**src/rtl/aead_seq_pkg.sv**
```systemverilog
// aead_seq_pkg
// Shared definitions for the AEAD sequencing controller: FSM state encoding,
// algorithm select codes and the engine beat size in bytes.
package aead_seq_pkg;

  localparam logic ALGO_AES    = 1'b0;
  localparam logic ALGO_CHACHA = 1'b1;

  localparam int BEAT_BYTES = 16;

  typedef enum logic [2:0] {
    IDLE     = 3'd0,
    CFG      = 3'd1,
    AAD      = 3'd2,
    PLD      = 3'd3,
    LEN      = 3'd4,
    WAIT_TAG = 3'd5,
    TAG_OUT  = 3'd6
  } seq_state_t;

endpackage

```
**src/rtl/aead_keep_gen.sv**
```systemverilog
// aead_keep_gen
// Maps the number of bytes still to be sent in the current phase to the byte
// enable of the beat on the bus and whether that beat is the phase's last.
// Byte 0 of a beat sits in data[127:120], so partial beats fill keep from
// the MSB down.
//   rem_bytes  in  32  bytes remaining in the current phase
//   keep       out 16  byte enables for the current beat
//   last       out 1   current beat is the final beat of the phase
module aead_keep_gen
  import aead_seq_pkg::*;
(
  input  logic [31:0] rem_bytes,
  output logic [15:0] keep,
  output logic        last
);

  logic [4:0] shift_amt;

  // A full beat needs no shift; a partial beat of n bytes keeps the top n bits.
  always_comb begin
    keep      = 16'hFFFF;
    last      = 1'b0;
    shift_amt = 5'd0;
    if (rem_bytes <= 32'(BEAT_BYTES)) begin
      last = 1'b1;
      if (rem_bytes == 32'd0) begin
        keep = 16'h0000;
      end else if (rem_bytes < 32'(BEAT_BYTES)) begin
        shift_amt = 5'd16 - {1'b0, rem_bytes[3:0]};
        keep      = 16'hFFFF << shift_amt;
      end
    end
  end

endmodule

```
**src/rtl/aead_seq_ctrl.sv**
```systemverilog
// aead_seq_ctrl
// Sequences one AEAD job through an AES-GCM or ChaCha20-Poly1305 engine:
// configure, stream AAD beats, stream payload beats, issue the lengths block,
// collect the two tag halves and hand the combined tag to the host.
//   clk, rst_n                        clock, async active-low reset
//   job_valid/job_ready, job_*        job descriptor handshake
//   in_valid/in_ready/in_data         host beat stream (AAD then payload)
//   cfg_we, algo_sel                  engine config strobe, held algorithm
//   aad_*/pld_*                       engine AAD and payload ports
//   len_valid/len_block/len_ready     engine lengths port
//   aad_done/pld_done/lens_done       engine pulses (informational only)
//   tag_pre_xor*, tagmask*            engine tag halves
//   tag_valid/tag_ready/tag           final tag handshake
//   busy, err                         job in progress, sticky timeout flag
module aead_seq_ctrl
  import aead_seq_pkg::*;
#(
  parameter int TIMEOUT_CYC = 4096,
  parameter int DW          = 128
) (
  input  logic          clk,
  input  logic          rst_n,
  input  logic          job_valid,
  output logic          job_ready,
  input  logic          job_algo,
  input  logic [15:0]   job_aad_bytes,
  input  logic [31:0]   job_pld_bytes,
  input  logic          in_valid,
  output logic          in_ready,
  input  logic [DW-1:0] in_data,
  output logic          cfg_we,
  output logic          algo_sel,
  output logic          aad_valid,
  output logic [DW-1:0] aad_data,
  output logic [15:0]   aad_keep,
  input  logic          aad_ready,
  output logic          pld_valid,
  output logic [DW-1:0] pld_data,
  output logic [15:0]   pld_keep,
  input  logic          pld_ready,
  output logic          len_valid,
  output logic [127:0]  len_block,
  input  logic          len_ready,
  input  logic          aad_done,
  input  logic          pld_done,
  input  logic          lens_done,
  input  logic [127:0]  tag_pre_xor,
  input  logic          tag_pre_xor_valid,
  input  logic [127:0]  tagmask,
  input  logic          tagmask_valid,
  output logic          tag_valid,
  input  logic          tag_ready,
  output logic [127:0]  tag,
  output logic          busy,
  output logic          err
);

  if (DW != 128) begin : g_dw_check
    $error("aead_seq_ctrl: DW must be 128");
  end

  seq_state_t   state, state_next;
  logic [15:0]  aad_bytes_q;
  logic [31:0]  pld_bytes_q;
  logic [31:0]  rem_bytes;
  logic [31:0]  tmo_cnt;
  logic [127:0] pre_q, mask_q;
  logic         have_pre, have_mask;
  logic [15:0]  beat_keep;
  logic         beat_last;
  logic         beat_fire;
  logic         timeout_fire;
  logic [63:0]  len_aad, len_pld;
  logic         unused_done;

  // The engine's phase-complete pulses never steer the sequencer.
  assign unused_done = aad_done | pld_done | lens_done;

  aead_keep_gen u_keep_gen (
    .rem_bytes (rem_bytes),
    .keep      (beat_keep),
    .last      (beat_last)
  );

  // A ChaCha length field is the byte count laid out little-endian.
  function automatic logic [63:0] le64(input logic [63:0] v);
    logic [63:0] r;
    for (int i = 0; i < 8; i++) begin
      r[8*(7-i) +: 8] = v[8*i +: 8];
    end
    return r;
  endfunction

  // AES-GCM wants bit lengths big-endian; ChaCha-Poly wants byte lengths LE.
  always_comb begin
    if (algo_sel == ALGO_AES) begin
      len_aad = {45'd0, aad_bytes_q, 3'b000};
      len_pld = {29'd0, pld_bytes_q, 3'b000};
    end else begin
      len_aad = le64({48'd0, aad_bytes_q});
      len_pld = le64({32'd0, pld_bytes_q});
    end
  end

  always_ff @(posedge clk or negedge rst_n) begin
    if (!rst_n) begin
      state <= IDLE;
    end else begin
      state <= state_next;
    end
  end

  // Next state and all handshake outputs; the data ports are zeroed outside
  // their phase so nothing leaks onto an idle engine port.
  always_comb begin
    state_next   = state;
    job_ready    = 1'b0;
    busy         = 1'b1;
    cfg_we       = 1'b0;
    in_ready     = 1'b0;
    aad_valid    = 1'b0;
    aad_data     = '0;
    aad_keep     = 16'h0000;
    pld_valid    = 1'b0;
    pld_data     = '0;
    pld_keep     = 16'h0000;
    len_valid    = 1'b0;
    len_block    = '0;
    tag_valid    = 1'b0;
    tag          = '0;
    beat_fire    = 1'b0;
    timeout_fire = 1'b0;
    case (state)
      IDLE: begin
        busy      = 1'b0;
        job_ready = 1'b1;
        if (job_valid) state_next = CFG;
      end
      CFG: begin
        cfg_we = 1'b1;
        if (aad_bytes_q != 16'd0)      state_next = AAD;
        else if (pld_bytes_q != 32'd0) state_next = PLD;
        else                           state_next = LEN;
      end
      AAD: begin
        aad_valid = in_valid;
        aad_data  = in_data;
        aad_keep  = beat_keep;
        in_ready  = aad_ready;
        beat_fire = in_valid & aad_ready;
        if (beat_fire && beat_last) begin
          state_next = (pld_bytes_q != 32'd0) ? PLD : LEN;
        end
      end
      PLD: begin
        pld_valid = in_valid;
        pld_data  = in_data;
        pld_keep  = beat_keep;
        in_ready  = pld_ready;
        beat_fire = in_valid & pld_ready;
        if (beat_fire && beat_last) state_next = LEN;
      end
      LEN: begin
        len_valid = 1'b1;
        len_block = {len_aad, len_pld};
        if (len_ready) state_next = WAIT_TAG;
      end
      WAIT_TAG: begin
        if (have_pre && have_mask) begin
          state_next = TAG_OUT;
        end else if (tmo_cnt == 32'(TIMEOUT_CYC - 1)) begin
          timeout_fire = 1'b1;
          state_next   = IDLE;
        end
      end
      TAG_OUT: begin
        tag_valid = 1'b1;
        tag       = pre_q ^ mask_q;
        if (tag_ready) state_next = IDLE;
      end
      default: state_next = IDLE;
    endcase
  end

  // Descriptor, byte counter, timeout counter and tag-half capture.
  always_ff @(posedge clk or negedge rst_n) begin
    if (!rst_n) begin
      algo_sel    <= 1'b0;
      aad_bytes_q <= 16'd0;
      pld_bytes_q <= 32'd0;
      rem_bytes   <= 32'd0;
      tmo_cnt     <= 32'd0;
      pre_q       <= '0;
      mask_q      <= '0;
      have_pre    <= 1'b0;
      have_mask   <= 1'b0;
      err         <= 1'b0;
    end else begin
      case (state)
        IDLE: begin
          if (job_valid) begin
            algo_sel    <= job_algo;
            aad_bytes_q <= job_aad_bytes;
            pld_bytes_q <= job_pld_bytes;
            pre_q       <= '0;
            mask_q      <= '0;
            have_pre    <= 1'b0;
            have_mask   <= 1'b0;
            err         <= 1'b0;
          end
        end
        CFG: begin
          rem_bytes <= (aad_bytes_q != 16'd0) ? {16'd0, aad_bytes_q} : pld_bytes_q;
        end
        AAD, PLD: begin
          if (beat_fire) begin
            if (state == AAD && beat_last) begin
              rem_bytes <= pld_bytes_q;
            end else if (rem_bytes > 32'(BEAT_BYTES)) begin
              rem_bytes <= rem_bytes - 32'(BEAT_BYTES);
            end else begin
              rem_bytes <= 32'd0;
            end
          end
        end
        WAIT_TAG: begin
          tmo_cnt <= tmo_cnt + 32'd1;
          if (tag_pre_xor_valid) begin
            pre_q    <= tag_pre_xor;
            have_pre <= 1'b1;
          end
          if (tagmask_valid) begin
            mask_q    <= tagmask;
            have_mask <= 1'b1;
          end
          if (timeout_fire) err <= 1'b1;
        end
        default: ;
      endcase
      if (state != WAIT_TAG) tmo_cnt <= 32'd0;
    end
  end

endmodule

```
**config.mk**
```make
export PLATFORM = asap7
export DESIGN_NAME = aead_seq_ctrl
export DESIGN_NICKNAME = d
export VERILOG_FILES = /design/src/rtl/aead_seq_pkg.sv /design/src/rtl/aead_keep_gen.sv /design/src/rtl/aead_seq_ctrl.sv
export SDC_FILE = /design/constraint.sdc
export NUM_CORES = 1
export LEC_CHECK = 0
export BUFFER_PORTS_ARGS = -buffer_cell BUFx2_ASAP7_75t_R
export CORE_AREA = 1 1 33.6 33.8
export CORNER = TC
export CTS_CLUSTER_SIZE = 25
export DETAILED_ROUTE_END_ITERATION = 16
export DIE_AREA = 0 0 34.6 34.8
export PLACE_DENSITY_LB_ADDON = 0.15
export SETUP_SLACK_MARGIN = 50.0
export SYNTH_ARGS = -nofsm -noshare
export SYNTH_HDL_FRONTEND = slang
export SYNTH_SLANG_ARGS = --single-unit
```
**constraint.sdc**
```tcl
# times in ps, capacitances in fF
create_clock -name clk -period 440 [get_ports clk]
set_clock_uncertainty 5 [all_clocks]
set_input_delay 22 -clock clk [delete_from_list [all_inputs] [get_ports clk]]
set_output_delay 22 -clock clk [all_outputs]
set_load 2 [all_outputs]
```
==> impl_metrics.ini, run 1 <==
[logic_synthesis]
yosysWarnings = 1
synth-async-reset-ratio_pct = 100
ys_seq_area_share_pct = 45.0
netlist_instances = 2282
synth_area_sq_um = 316
synth-seq-cells = 375
ys_types = 38
postSynthAreaPerCell_sq_um = 0.139
synthFlopType = DFFASRHQNx1

[power_and_ir_drop]
peakVddDrop_v = 0.00338
powerDensity_mw_per_mm2 = 3390
pwr-share-comb_pct = 22.6
seq_power_share_pct = 33.3
p_switching_mw = 0.573
p_clk_share_pct = 44.2
p_leak_nw = 553
internal-power_mw = 1.24
swShare_pct = 31.5

[die]
core-area_sq_mm = 0.00106
die_area_sq_mm = 0.00120
start_util_pct = 29.7
rows = 121
io_pins = 1000
fp.dieH_microns = 34.8
die_w_microns = 34.6

[timing]
setup_tns_ps = 0
slew_headroom_pct = 2.41
fin_crit_sh_pct = 95.2
period_needed_ps = 419
fin_ws_ps = 21.3
rsz0062_at_grt = yes
setup_viol = 0
fmax_mhz = 2390
worstMarginPinSlew_ps = 312
drv_slew = 0
hold-worst-slack_ps = 5.69
hold_viol = 0

[global_routing]
first_global_vias = 28300
grt_pass1_wl_microns = 17500
grt_max_degree = 144
grt_overflow = 0
grt_usage_pct = 11.7

[cells_and_area]
antenna_cells = 0
final_area_sq_um = 536
post_layout_nonfiller_instances = 5209
fillers = 5419
drive_gt1_share_pct = 63.3
area_delta_synth_final_pct = 69.7
nets = 5336

[clock_tree]
cts_tree = done
h-tree-depth = 1
clk_pin_slew_ps = 17
cts_sinks = 375
numCtsBuffers = 23
clk_latency_ps = 101
cts_root_buf = BUFx8
clock_path_buffers = 3

[detailed_routing]
wl_m3_microns = 6590
routed_wl_microns = 13500
firstDrtPassIters = 4
vias = 34100
final_antenna_net_count = 0
wl_m2_microns = 4330
drt-vias-per-instance = 6.55
drt_iter0_drc = 741
route.m4.wl_microns = 1860
post-route-drc-count = 0
wl_per_cell_microns = 2.59

[setup_path]
slowest_stage = DFFASRHQNx1
crit_start = rem_bytes[4]
crit_fanout = 4
endpoint_kind = output pin
cp_cell_sequence = AND4x1, AND4x2, AND3x4, BUFx6f, NAND2x2, AO21x1, AND2x4, BUFx6f
cpPeakStageDelay_ps = 64
path_common_cell = BUFx6f
critPathLaunchType = flip-flop
worstPathArrival_ps = 392
crit_required_ps = 413
path_class = reg -> out
rr_worst_depth = 8
rrSetupSlack_ps = 50
worstSetupEndpoint = pld_keep[9]
r2r-end = pre_q[52]
r2r-start = state[1]

[placement]
dp_cells = 3800
placed_cell_area_sq_um = 404
portBuffers = 961
post-dp-hpwl_microns = 9100
gp_congestion = 0.728
dp_slack_ps = 53.1

[run]
max-cap-violations = 0

[outcome]
status = finished clean

[hold_path]
hold_path.class = in -> reg
-- kinds of logic (layout without fill, tap and decap cells) --
kind of cell           count (synthesis)  after routing  share of synthesized area (%)
flip-flops                           375            375                           45.0
AND/OR/NAND/NOR                      803            803                           22.7
other                                  2            410                         0.0277
AO/OA/AOI/OAI                        439            439                           15.7
XOR/XNOR                             145            145                           7.36
buffers and inverters                518           2734                           9.22
-- worst max-delay path: cells and delay by family, from the launching register on --
kind / cells / cell delay [ps]
compound gates: 1 / 28
buf+inv: 2 / 40
flops: 1 / 64
simple gates: 5 / 154
-- area by class of cell --
| class | count | area, sq um | share of cell area (%) |
|---|---|---|---|
| clock buffer | 32 | 8.43 | 1.57 |
| timing repair buffer | 2396 | 193 | 35.9 |
| sequential | 375 | 142 | 26.5 |
| inverter | 297 | 13.1 | 2.44 |
| tie | 410 | 17.9 | 3.34 |
| tap | 303 | 8.84 | 1.65 |
| clock inverter | 9 | 1.55 | 0.288 |
| multi-input combinational | 1387 | 152 | 28.3 |
-- how the worst min path moves through the flow --
stage               cells after the start  slack (ps)             start              to
floorplan                               0          -4             rst_n  aad_bytes_q[0]
global placement                        1          25             rst_n      mask_q[32]
detailed placement                      1          26             rst_n      mask_q[32]
CTS                                     2         -64       tagmask[68]      mask_q[68]
global route                            6        0.09  job_aad_bytes[8]  aad_bytes_q[8]
finish                                  6           6  job_aad_bytes[9]  aad_bytes_q[9]
-- power by group through the flow --
stage | combinational, mW | clock, mW | sequential (mW)
CTS | 0.330 | 0.812 | 0.605
floorplan | 0.112 | 0 | 0.625
global route | 0.426 | 0.844 | 0.603
finish | 0.410 | 0.802 | 0.605
global placement | 0.239 | 0 | 0.625
detailed placement | 0.239 | 0 | 0.625
-- repair_timing --
item                       in CTS  in global routing
gates cloned                    0                 21
setup buffers                  20                 38
hold buffers                  774                514
pin swaps                       7                 46
gates resized for setup        54                411
hold endpoints to repair      533                309
setup endpoints to repair     416                496
-- Yosys cell counts, types with 24 or more instances --
library cell  instances  area [sq um]
AND2x2              427          37.4
DFFASRHQNx1         375           142
INVx1               297          13.0
AO32x1              259          30.2
BUFx2               219          16.0
NOR2x1              138          12.1
XOR2x2              138          22.1
AND3x1               69          6.04
AO21x1               67          5.86
NAND2x1              55          4.81
AND4x1               36          3.67
OR3x1                33          2.89
OA21x2               32          3.27
AOI21x1              24          2.80
-- metal layers --
metal / vias up / GRT usage (%) / part of all wire, %
M7: - / 0.402 / 0.36
M6: 14 / 0 / 0.074
M5: 21 / 3.55 / 4.9
M4: 614 / 5.65 / 14
M3: 2951 / 23.7 / 49
M2: 18100 / 24.2 / 32
M1: 12400 / - / -
-- registers in the layout, indices dropped and copies added (netlist names), 3 cells and up --
register	flops
mask_q	128
pre_q	128
pld_bytes_q	32
rem_bytes	32
tmo_cnt	32
aad_bytes_q	16
state	3
-- cell usage in the layout (no fill, tap or decap), drive strengths merged, types with 12 or more instances in the layout --
cell type,count
OR3,35
XOR2,138
AND2,428
OA211,15
NAND2,55
DFFASRHQN,375
NOR2,138
AOI21,24
TIELO,35
OA21,32
OR4,12
AO32,259
AND3,70
TIEHI,375
OAI21,15
OR2,12
AND4,36
AO21,67
INV,303
BUF,2428
-- through the flow --
stage                     total power, mW  util (%)
after CTS                            1.75      44.6
after floorplan                     0.737         -
after global placement              0.864      38.0
after detailed placement            0.863      38.0
final                                1.82      50.4
after global routing                 1.87      50.4
(Power assumes the default switching activity.)
==> run 2, diff against run 1 <==
--- a/config.mk
+++ b/config.mk
@@ -6,6 +6,7 @@
 export NUM_CORES = 1
 export LEC_CHECK = 0
 export BUFFER_PORTS_ARGS = -buffer_cell BUFx2_ASAP7_75t_R
+export CAP_MARGIN = 20
 export CORE_AREA = 1 1 33.6 33.8
 export CORNER = TC
 export CTS_CLUSTER_SIZE = 25
@@ -15,4 +16,6 @@
 export SETUP_SLACK_MARGIN = 50.0
 export SYNTH_ARGS = -nofsm -noshare
 export SYNTH_HDL_FRONTEND = slang
+export SYNTH_HIERARCHICAL = 1
+export SYNTH_MINIMUM_KEEP_SIZE = 0
 export SYNTH_SLANG_ARGS = --single-unit
==> impl_metrics.ini, run 2 <==
[timing]
period_needed_ps = 460
slew_headroom_pct = 13.3
fin_ws_ps = -19.8
worstMarginPinSlew_ps = 278
fin_crit_sh_pct = 104
setup_viol = 31
fmax_mhz = 2180
hold_viol = 0
setup_tns_ps = -383
hold-worst-slack_ps = 2.66
rsz0062_at_grt = yes
drv_slew = 0

[global_routing]
grt_max_degree = 141
grt_pass1_wl_microns = 19400
grt_overflow = 0
first_global_vias = 29400
grt_usage_pct = 13.1

[cells_and_area]
nets = 5422
reg_top3 = mask_q (128), pre_q (128)
drive_gt1_share_pct = 62.0
antenna_cells = 0
layout_common_cells = 1945 x BUFx2, 375 x DFFASRHQNx1, 375 x TIEHIx1
fillers = 5295
final_common_cell = BUFx2
area_delta_synth_final_pct = 77.3
postLayoutCoreUtil_pct = 52.6

[die]
fp.dieH_microns = 34.8
start_util_pct = 29.7
io_pins = 1000
core-area_sq_mm = 0.00106
rows = 121
die_area_sq_mm = 0.00120
die_w_microns = 34.6

[logic_synthesis]
ys_types = 35
synth_top_cell_by_area = DFFASRHQNx1
synthFlopType = DFFASRHQNx1
netlist_instances = 2295
synth-seq-cells = 375
synth_area_sq_um = 316
synth-async-reset-ratio_pct = 100
netlist_top_cells_count = 375 x DFFASRHQNx1, 314 x INVx1, 303 x AND2x2, 272 x AO32x1, 231 x BUFx2
yosysWarnings = 33
synth_top_area_share_pct = 45.0
yosys-top-cells-area = DFFASRHQNx1 45%, AO32x1 10%, AND2x2 8.4%
postSynthAreaPerCell_sq_um = 0.138
ys_seq_area_share_pct = 45.0
yosysMostFrequentCell = DFFASRHQNx1

[setup_path]
crit_fanout = 8
worstPathArrival_ps = 433
rr_worst_depth = 12
path_class = reg -> out
critPathLaunchType = flip-flop
crit_required_ps = 413
endpoint_kind = output pin

[detailed_routing]
wl_m2_microns = 4880
wl_m3_microns = 6640
vias = 36300
wl_per_cell_microns = 2.82
routed_wl_microns = 14900
drt-vias-per-instance = 6.85
post-route-drc-count = 0
firstDrtPassIters = 4
drt_iter0_drc = 998
final_antenna_net_count = 0
route.m4.wl_microns = 2520

[clock_tree]
h-tree-depth = 1
cts_tree = done
cts_sinks = 375
clk_pin_slew_ps = 22
numCtsBuffers = 23
clock_path_buffers = 3
clk_latency_ps = 104
cts_root_buf = BUFx8

[outcome]
status = complete, but fails checks
violations = setup timing

[power_and_ir_drop]
peakVddDrop_v = 0.00641
total_power_mw = 6.67
p_leak_nw = 540
powerDensity_mw_per_mm2 = 11900

[hold_path]
hold_path.class = in -> reg
hold_depth = 6

[placement]
portBuffers = 961
post-dp-hpwl_microns = 9950
dp_slack_ps = 16.3
gp_congestion = 0.624

[run]
max-cap-violations = 0
[run 2: timing repair]
action                                  in CTS  in global routing
pin swaps                                   45                 82
endpoints found under the hold margin      412                312
gates cloned                                36                 30
endpoints found under the setup margin     548                590
hold buffers                               786                510
setup buffers                               35                 47
[run 2: final timing paths]
path / start / to / slack (ps)
setup / recovery: rem_bytes[5] / aad_keep[15] / -20
hold / removal: tag_pre_xor[96] / pre_q[96] / 3
setup reg to reg: rem_bytes[5] / state[2] / -4
hold reg to reg: err / err / 56
max in group asynchronous: rst_n / pre_q[61] / 323
min in group asynchronous: rst_n / pld_bytes_q[24] / 11
[run 2: cell families after synthesis]
kind of cell / share of synthesized area, %
and+or+nand+nor: 22.6
buffers and inverters: 9.88
AOI/OAI and AO/OA: 15.7
DFF: 45.0
xor gates and xnor gates: 6.81
other: 0.0277
[run 2: through the flow]
stage,instance area [sq um],cells
after floorplan,334,2703
after global placement,404,3810
after detailed placement,404,3810
after CTS,494,4706
after global routing,560,5293
final,560,5293
[run 2: cell type report]
type	count	area, sq um	area share [%]
multi-input cells	1372	152	27.2
clock inverters	6	0.889	0.159
flip-flops and latches	375	142	25.4
tie cells	410	17.9	3.20
clock buffers	33	8.51	1.52
inverters	314	13.9	2.49
well taps	303	8.84	1.58
repair buffers	2480	215	38.4
[run 2: routing by layer]
layer	vias up	track usage [%]	share of wire, %
M1	12700	-	-
M2	19400	28.3	33
M3	3473	24.1	44
M4	698	7.90	17
M5	6	4.98	5.9
M6	2	0	0.013
M7	-	0.0594	0.040
[run 2: power by group]
group          internal [mW]  leakage (nW)  switching [mW]  total (mW)
Clock                  0.412          14.0           0.387       0.799
Sequential              1.29          59.2           0.351        1.64
Combinational           2.40           467            1.83        4.23
[run 2: worst max-delay path, stage by stage (launching register included)]
cell and delay (ps):
DFFASRHQNx1 60, INVx1 14, OR4x1 40, OR5x1 43, OR4x2 51, BUFx3 30, OR3x1 41, AND2x2 27
BUFx2 22
==> run 3, diff against run 2 <==
--- a/config.mk
+++ b/config.mk
@@ -7,15 +7,13 @@
 export LEC_CHECK = 0
 export BUFFER_PORTS_ARGS = -buffer_cell BUFx2_ASAP7_75t_R
 export CAP_MARGIN = 20
-export CORE_AREA = 1 1 33.6 33.8
+export CORE_AREA = 1 1 33.3 33.5
 export CORNER = TC
+export CTS_BUF_LIST = BUFx2_ASAP7_75t_R
 export CTS_CLUSTER_SIZE = 25
 export DETAILED_ROUTE_END_ITERATION = 16
-export DIE_AREA = 0 0 34.6 34.8
+export DIE_AREA = 0 0 34.3 34.5
 export PLACE_DENSITY_LB_ADDON = 0.15
-export SETUP_SLACK_MARGIN = 50.0
 export SYNTH_ARGS = -nofsm -noshare
 export SYNTH_HDL_FRONTEND = slang
-export SYNTH_HIERARCHICAL = 1
-export SYNTH_MINIMUM_KEEP_SIZE = 0
 export SYNTH_SLANG_ARGS = --single-unit
==> impl_metrics.ini, run 3 (synthesis gave the netlist of run 1 again) <==
[die]
rows = 120
fp.dieH_microns = 34.5
core-area_sq_mm = 0.00104
start_util_pct = 30.3
die_w_microns = 34.3
die_area_sq_mm = 0.00118
io_pins = 1000

[run]
max-cap-violations = 0

[global_routing]
grt_pass1_wl_microns = 17600
grt_usage_pct = 12.0
first_global_vias = 28900
grt_overflow = 0
grt_max_degree = 135

[placement]
post-dp-hpwl_microns = 8990
gp_congestion = 0.667
portBuffers = 961

[setup_path]
path_class = reg -> out
r2r-end = mask_q[35]
crit_required_ps = 413
rr_worst_depth = 7
endpoint_kind = output pin
r2r-start = state[0]
crit_fanout = 5
rrSetupSlack_ps = 34
worstPathArrival_ps = 405
critPathLaunchType = flip-flop

[cells_and_area]
antenna_cells = 0
fillers = 5266
area_delta_synth_final_pct = 73.2
final_common_cell = BUFx2
nets = 5809
reg_top3 = mask_q (128), pre_q (128)
drive_gt1_share_pct = 66.6
layout_common_cells = 2772 x BUFx2, 420 x AND2x2, 375 x DFFASRHQNx1, 375 x TIEHIx1, 292 x INVx1

[detailed_routing]
drt_iter0_drc = 853
post-route-drc-count = 0
routed_wl_microns = 13900
wl_per_cell_microns = 2.44
route.m4.wl_microns = 2100
final_antenna_net_count = 0
vias = 36600
drt-vias-per-instance = 6.41
wl_m3_microns = 6780
wl_m2_microns = 4210
firstDrtPassIters = 6

[timing]
drv_slew = 62
fin_crit_sh_pct = 98.2
worstMarginPinSlew_ps = 409
fmax_mhz = 2320
rsz0062_at_grt = yes
hold_viol = 55
hold-worst-slack_ps = -22.4
period_needed_ps = 432
slew_headroom_pct = -27.8
setup_viol = 0

[hold_path]
hold_path.class = in -> reg
holdPathEnd = pre_q[54]
hold_depth = 5
min-delay-start = tag_pre_xor[54]

[power_and_ir_drop]
p_leak_nw = 517
powerDensity_mw_per_mm2 = 3100
seq_power_share_pct = 35.5
p_clk_share_pct = 36.3
swShare_pct = 34.8
peakVddDrop_v = 0.00176
pwr-share-comb_pct = 28.2
internal-power_mw = 1.10
p_switching_mw = 0.591
total_power_mw = 1.70

[clock_tree]
h-tree-depth = 3
cts_root_buf = BUFx2
cts_sinks = 375
cts_tree = done
numCtsBuffers = 73
clk_latency_ps = 119
clk_pin_slew_ps = 26
clock_path_buffers = 3

[outcome]
violations = hold timing, slew limit
status = complete, but fails checks
## run 3: changes by cell type in the layout (fill, tap and decap cells not counted), sizes merged, moves of 10 or more
cell / before / now
BUF: 2513 / 2915
AND3: 219 / 72
AND2: 304 / 428
OA21: 12 / 32
NAND2: 40 / 55
AO32: 272 / 259
AOI21: 12 / 24
AO21: 77 / 67
## run 3: power groups by stage
stage               Sequential (mW)  Clock, mW  Combinational, mW
CTS                           0.602      0.623              0.329
floorplan                     0.625          0              0.112
finish                        0.602      0.616              0.477
global route                  0.601      0.667              0.496
global placement              0.625          0              0.235
detailed placement            0.626          0              0.235
## run 3: what timing repair did
item,4_1_cts,5_1_grt
endpoints found under the setup margin,431,302
pin swaps,13,6
hold buffers,789,952
hold endpoints to repair,700,323
setup buffers,27,19
cloned,0,3
## run 3: metrics by stage
step	area, sq um	setup WS (ps)	TNS, ps	util [%]	std cells
2_1_floorplan	334	75.9	0	-	2690
3_3_place_gp	404	46.1	0	38.7	3799
3_5_place_dp	404	45.3	0	38.7	3799
4_1_cts	474	-11.5	-115	45.4	4727
5_1_grt	547	-19.5	-1081	52.4	5701
6_report	547	8.13	0	52.4	5701
## run 3: how the worst max path moves through the flow
stage / startpoint / endpoint / depth (start not counted)
after floorplan: tmo_cnt[3] / tmo_cnt[30] / 6
after global placement: rem_bytes[9] / aad_keep[1] / 7
after CTS: rem_bytes[13] / aad_keep[11] / 7
after detailed placement: rem_bytes[9] / aad_keep[1] / 7
after global routing: state[2] / tag[88] / 7
final: rem_bytes[15] / pld_keep[5] / 7
## run 3: layout make-up
| class | count | area, sq um | area share, % |
|---|---|---|---|
| Sequential cell | 375 | 142 | 26.0 |
| Timing Repair Buffer | 2817 | 211 | 38.5 |
| Tie cell | 410 | 17.9 | 3.28 |
| Tap cell | 301 | 8.78 | 1.60 |
| Clock inverter | 14 | 0.889 | 0.162 |
| Clock buffer | 98 | 7.14 | 1.30 |
| Multi-Input combinational cell | 1389 | 147 | 26.8 |
| Inverter | 297 | 13.1 | 2.39 |
## run 3: layer usage
| layer | vias to the layer above | global-route usage (%) |
|---|---|---|
| M6 | 6 | 0.150 |
| M3 | 3395 | 23.6 |
| M4 | 706 | 6.71 |
| M5 | 16 | 4.21 |
| M1 | 13400 | - |
| M2 | 19000 | 24.6 |
| M7 | - | 0 |
## run 3: worst max-delay path, stage by stage, from the launching register on
cell and delay [ps]:
DFFASRHQNx1 78, AND5x1 52, AND3x4 31, AND3x4 30
OA21x2 34, BUFx6f 23, AOI21x1 10, BUFx3 23
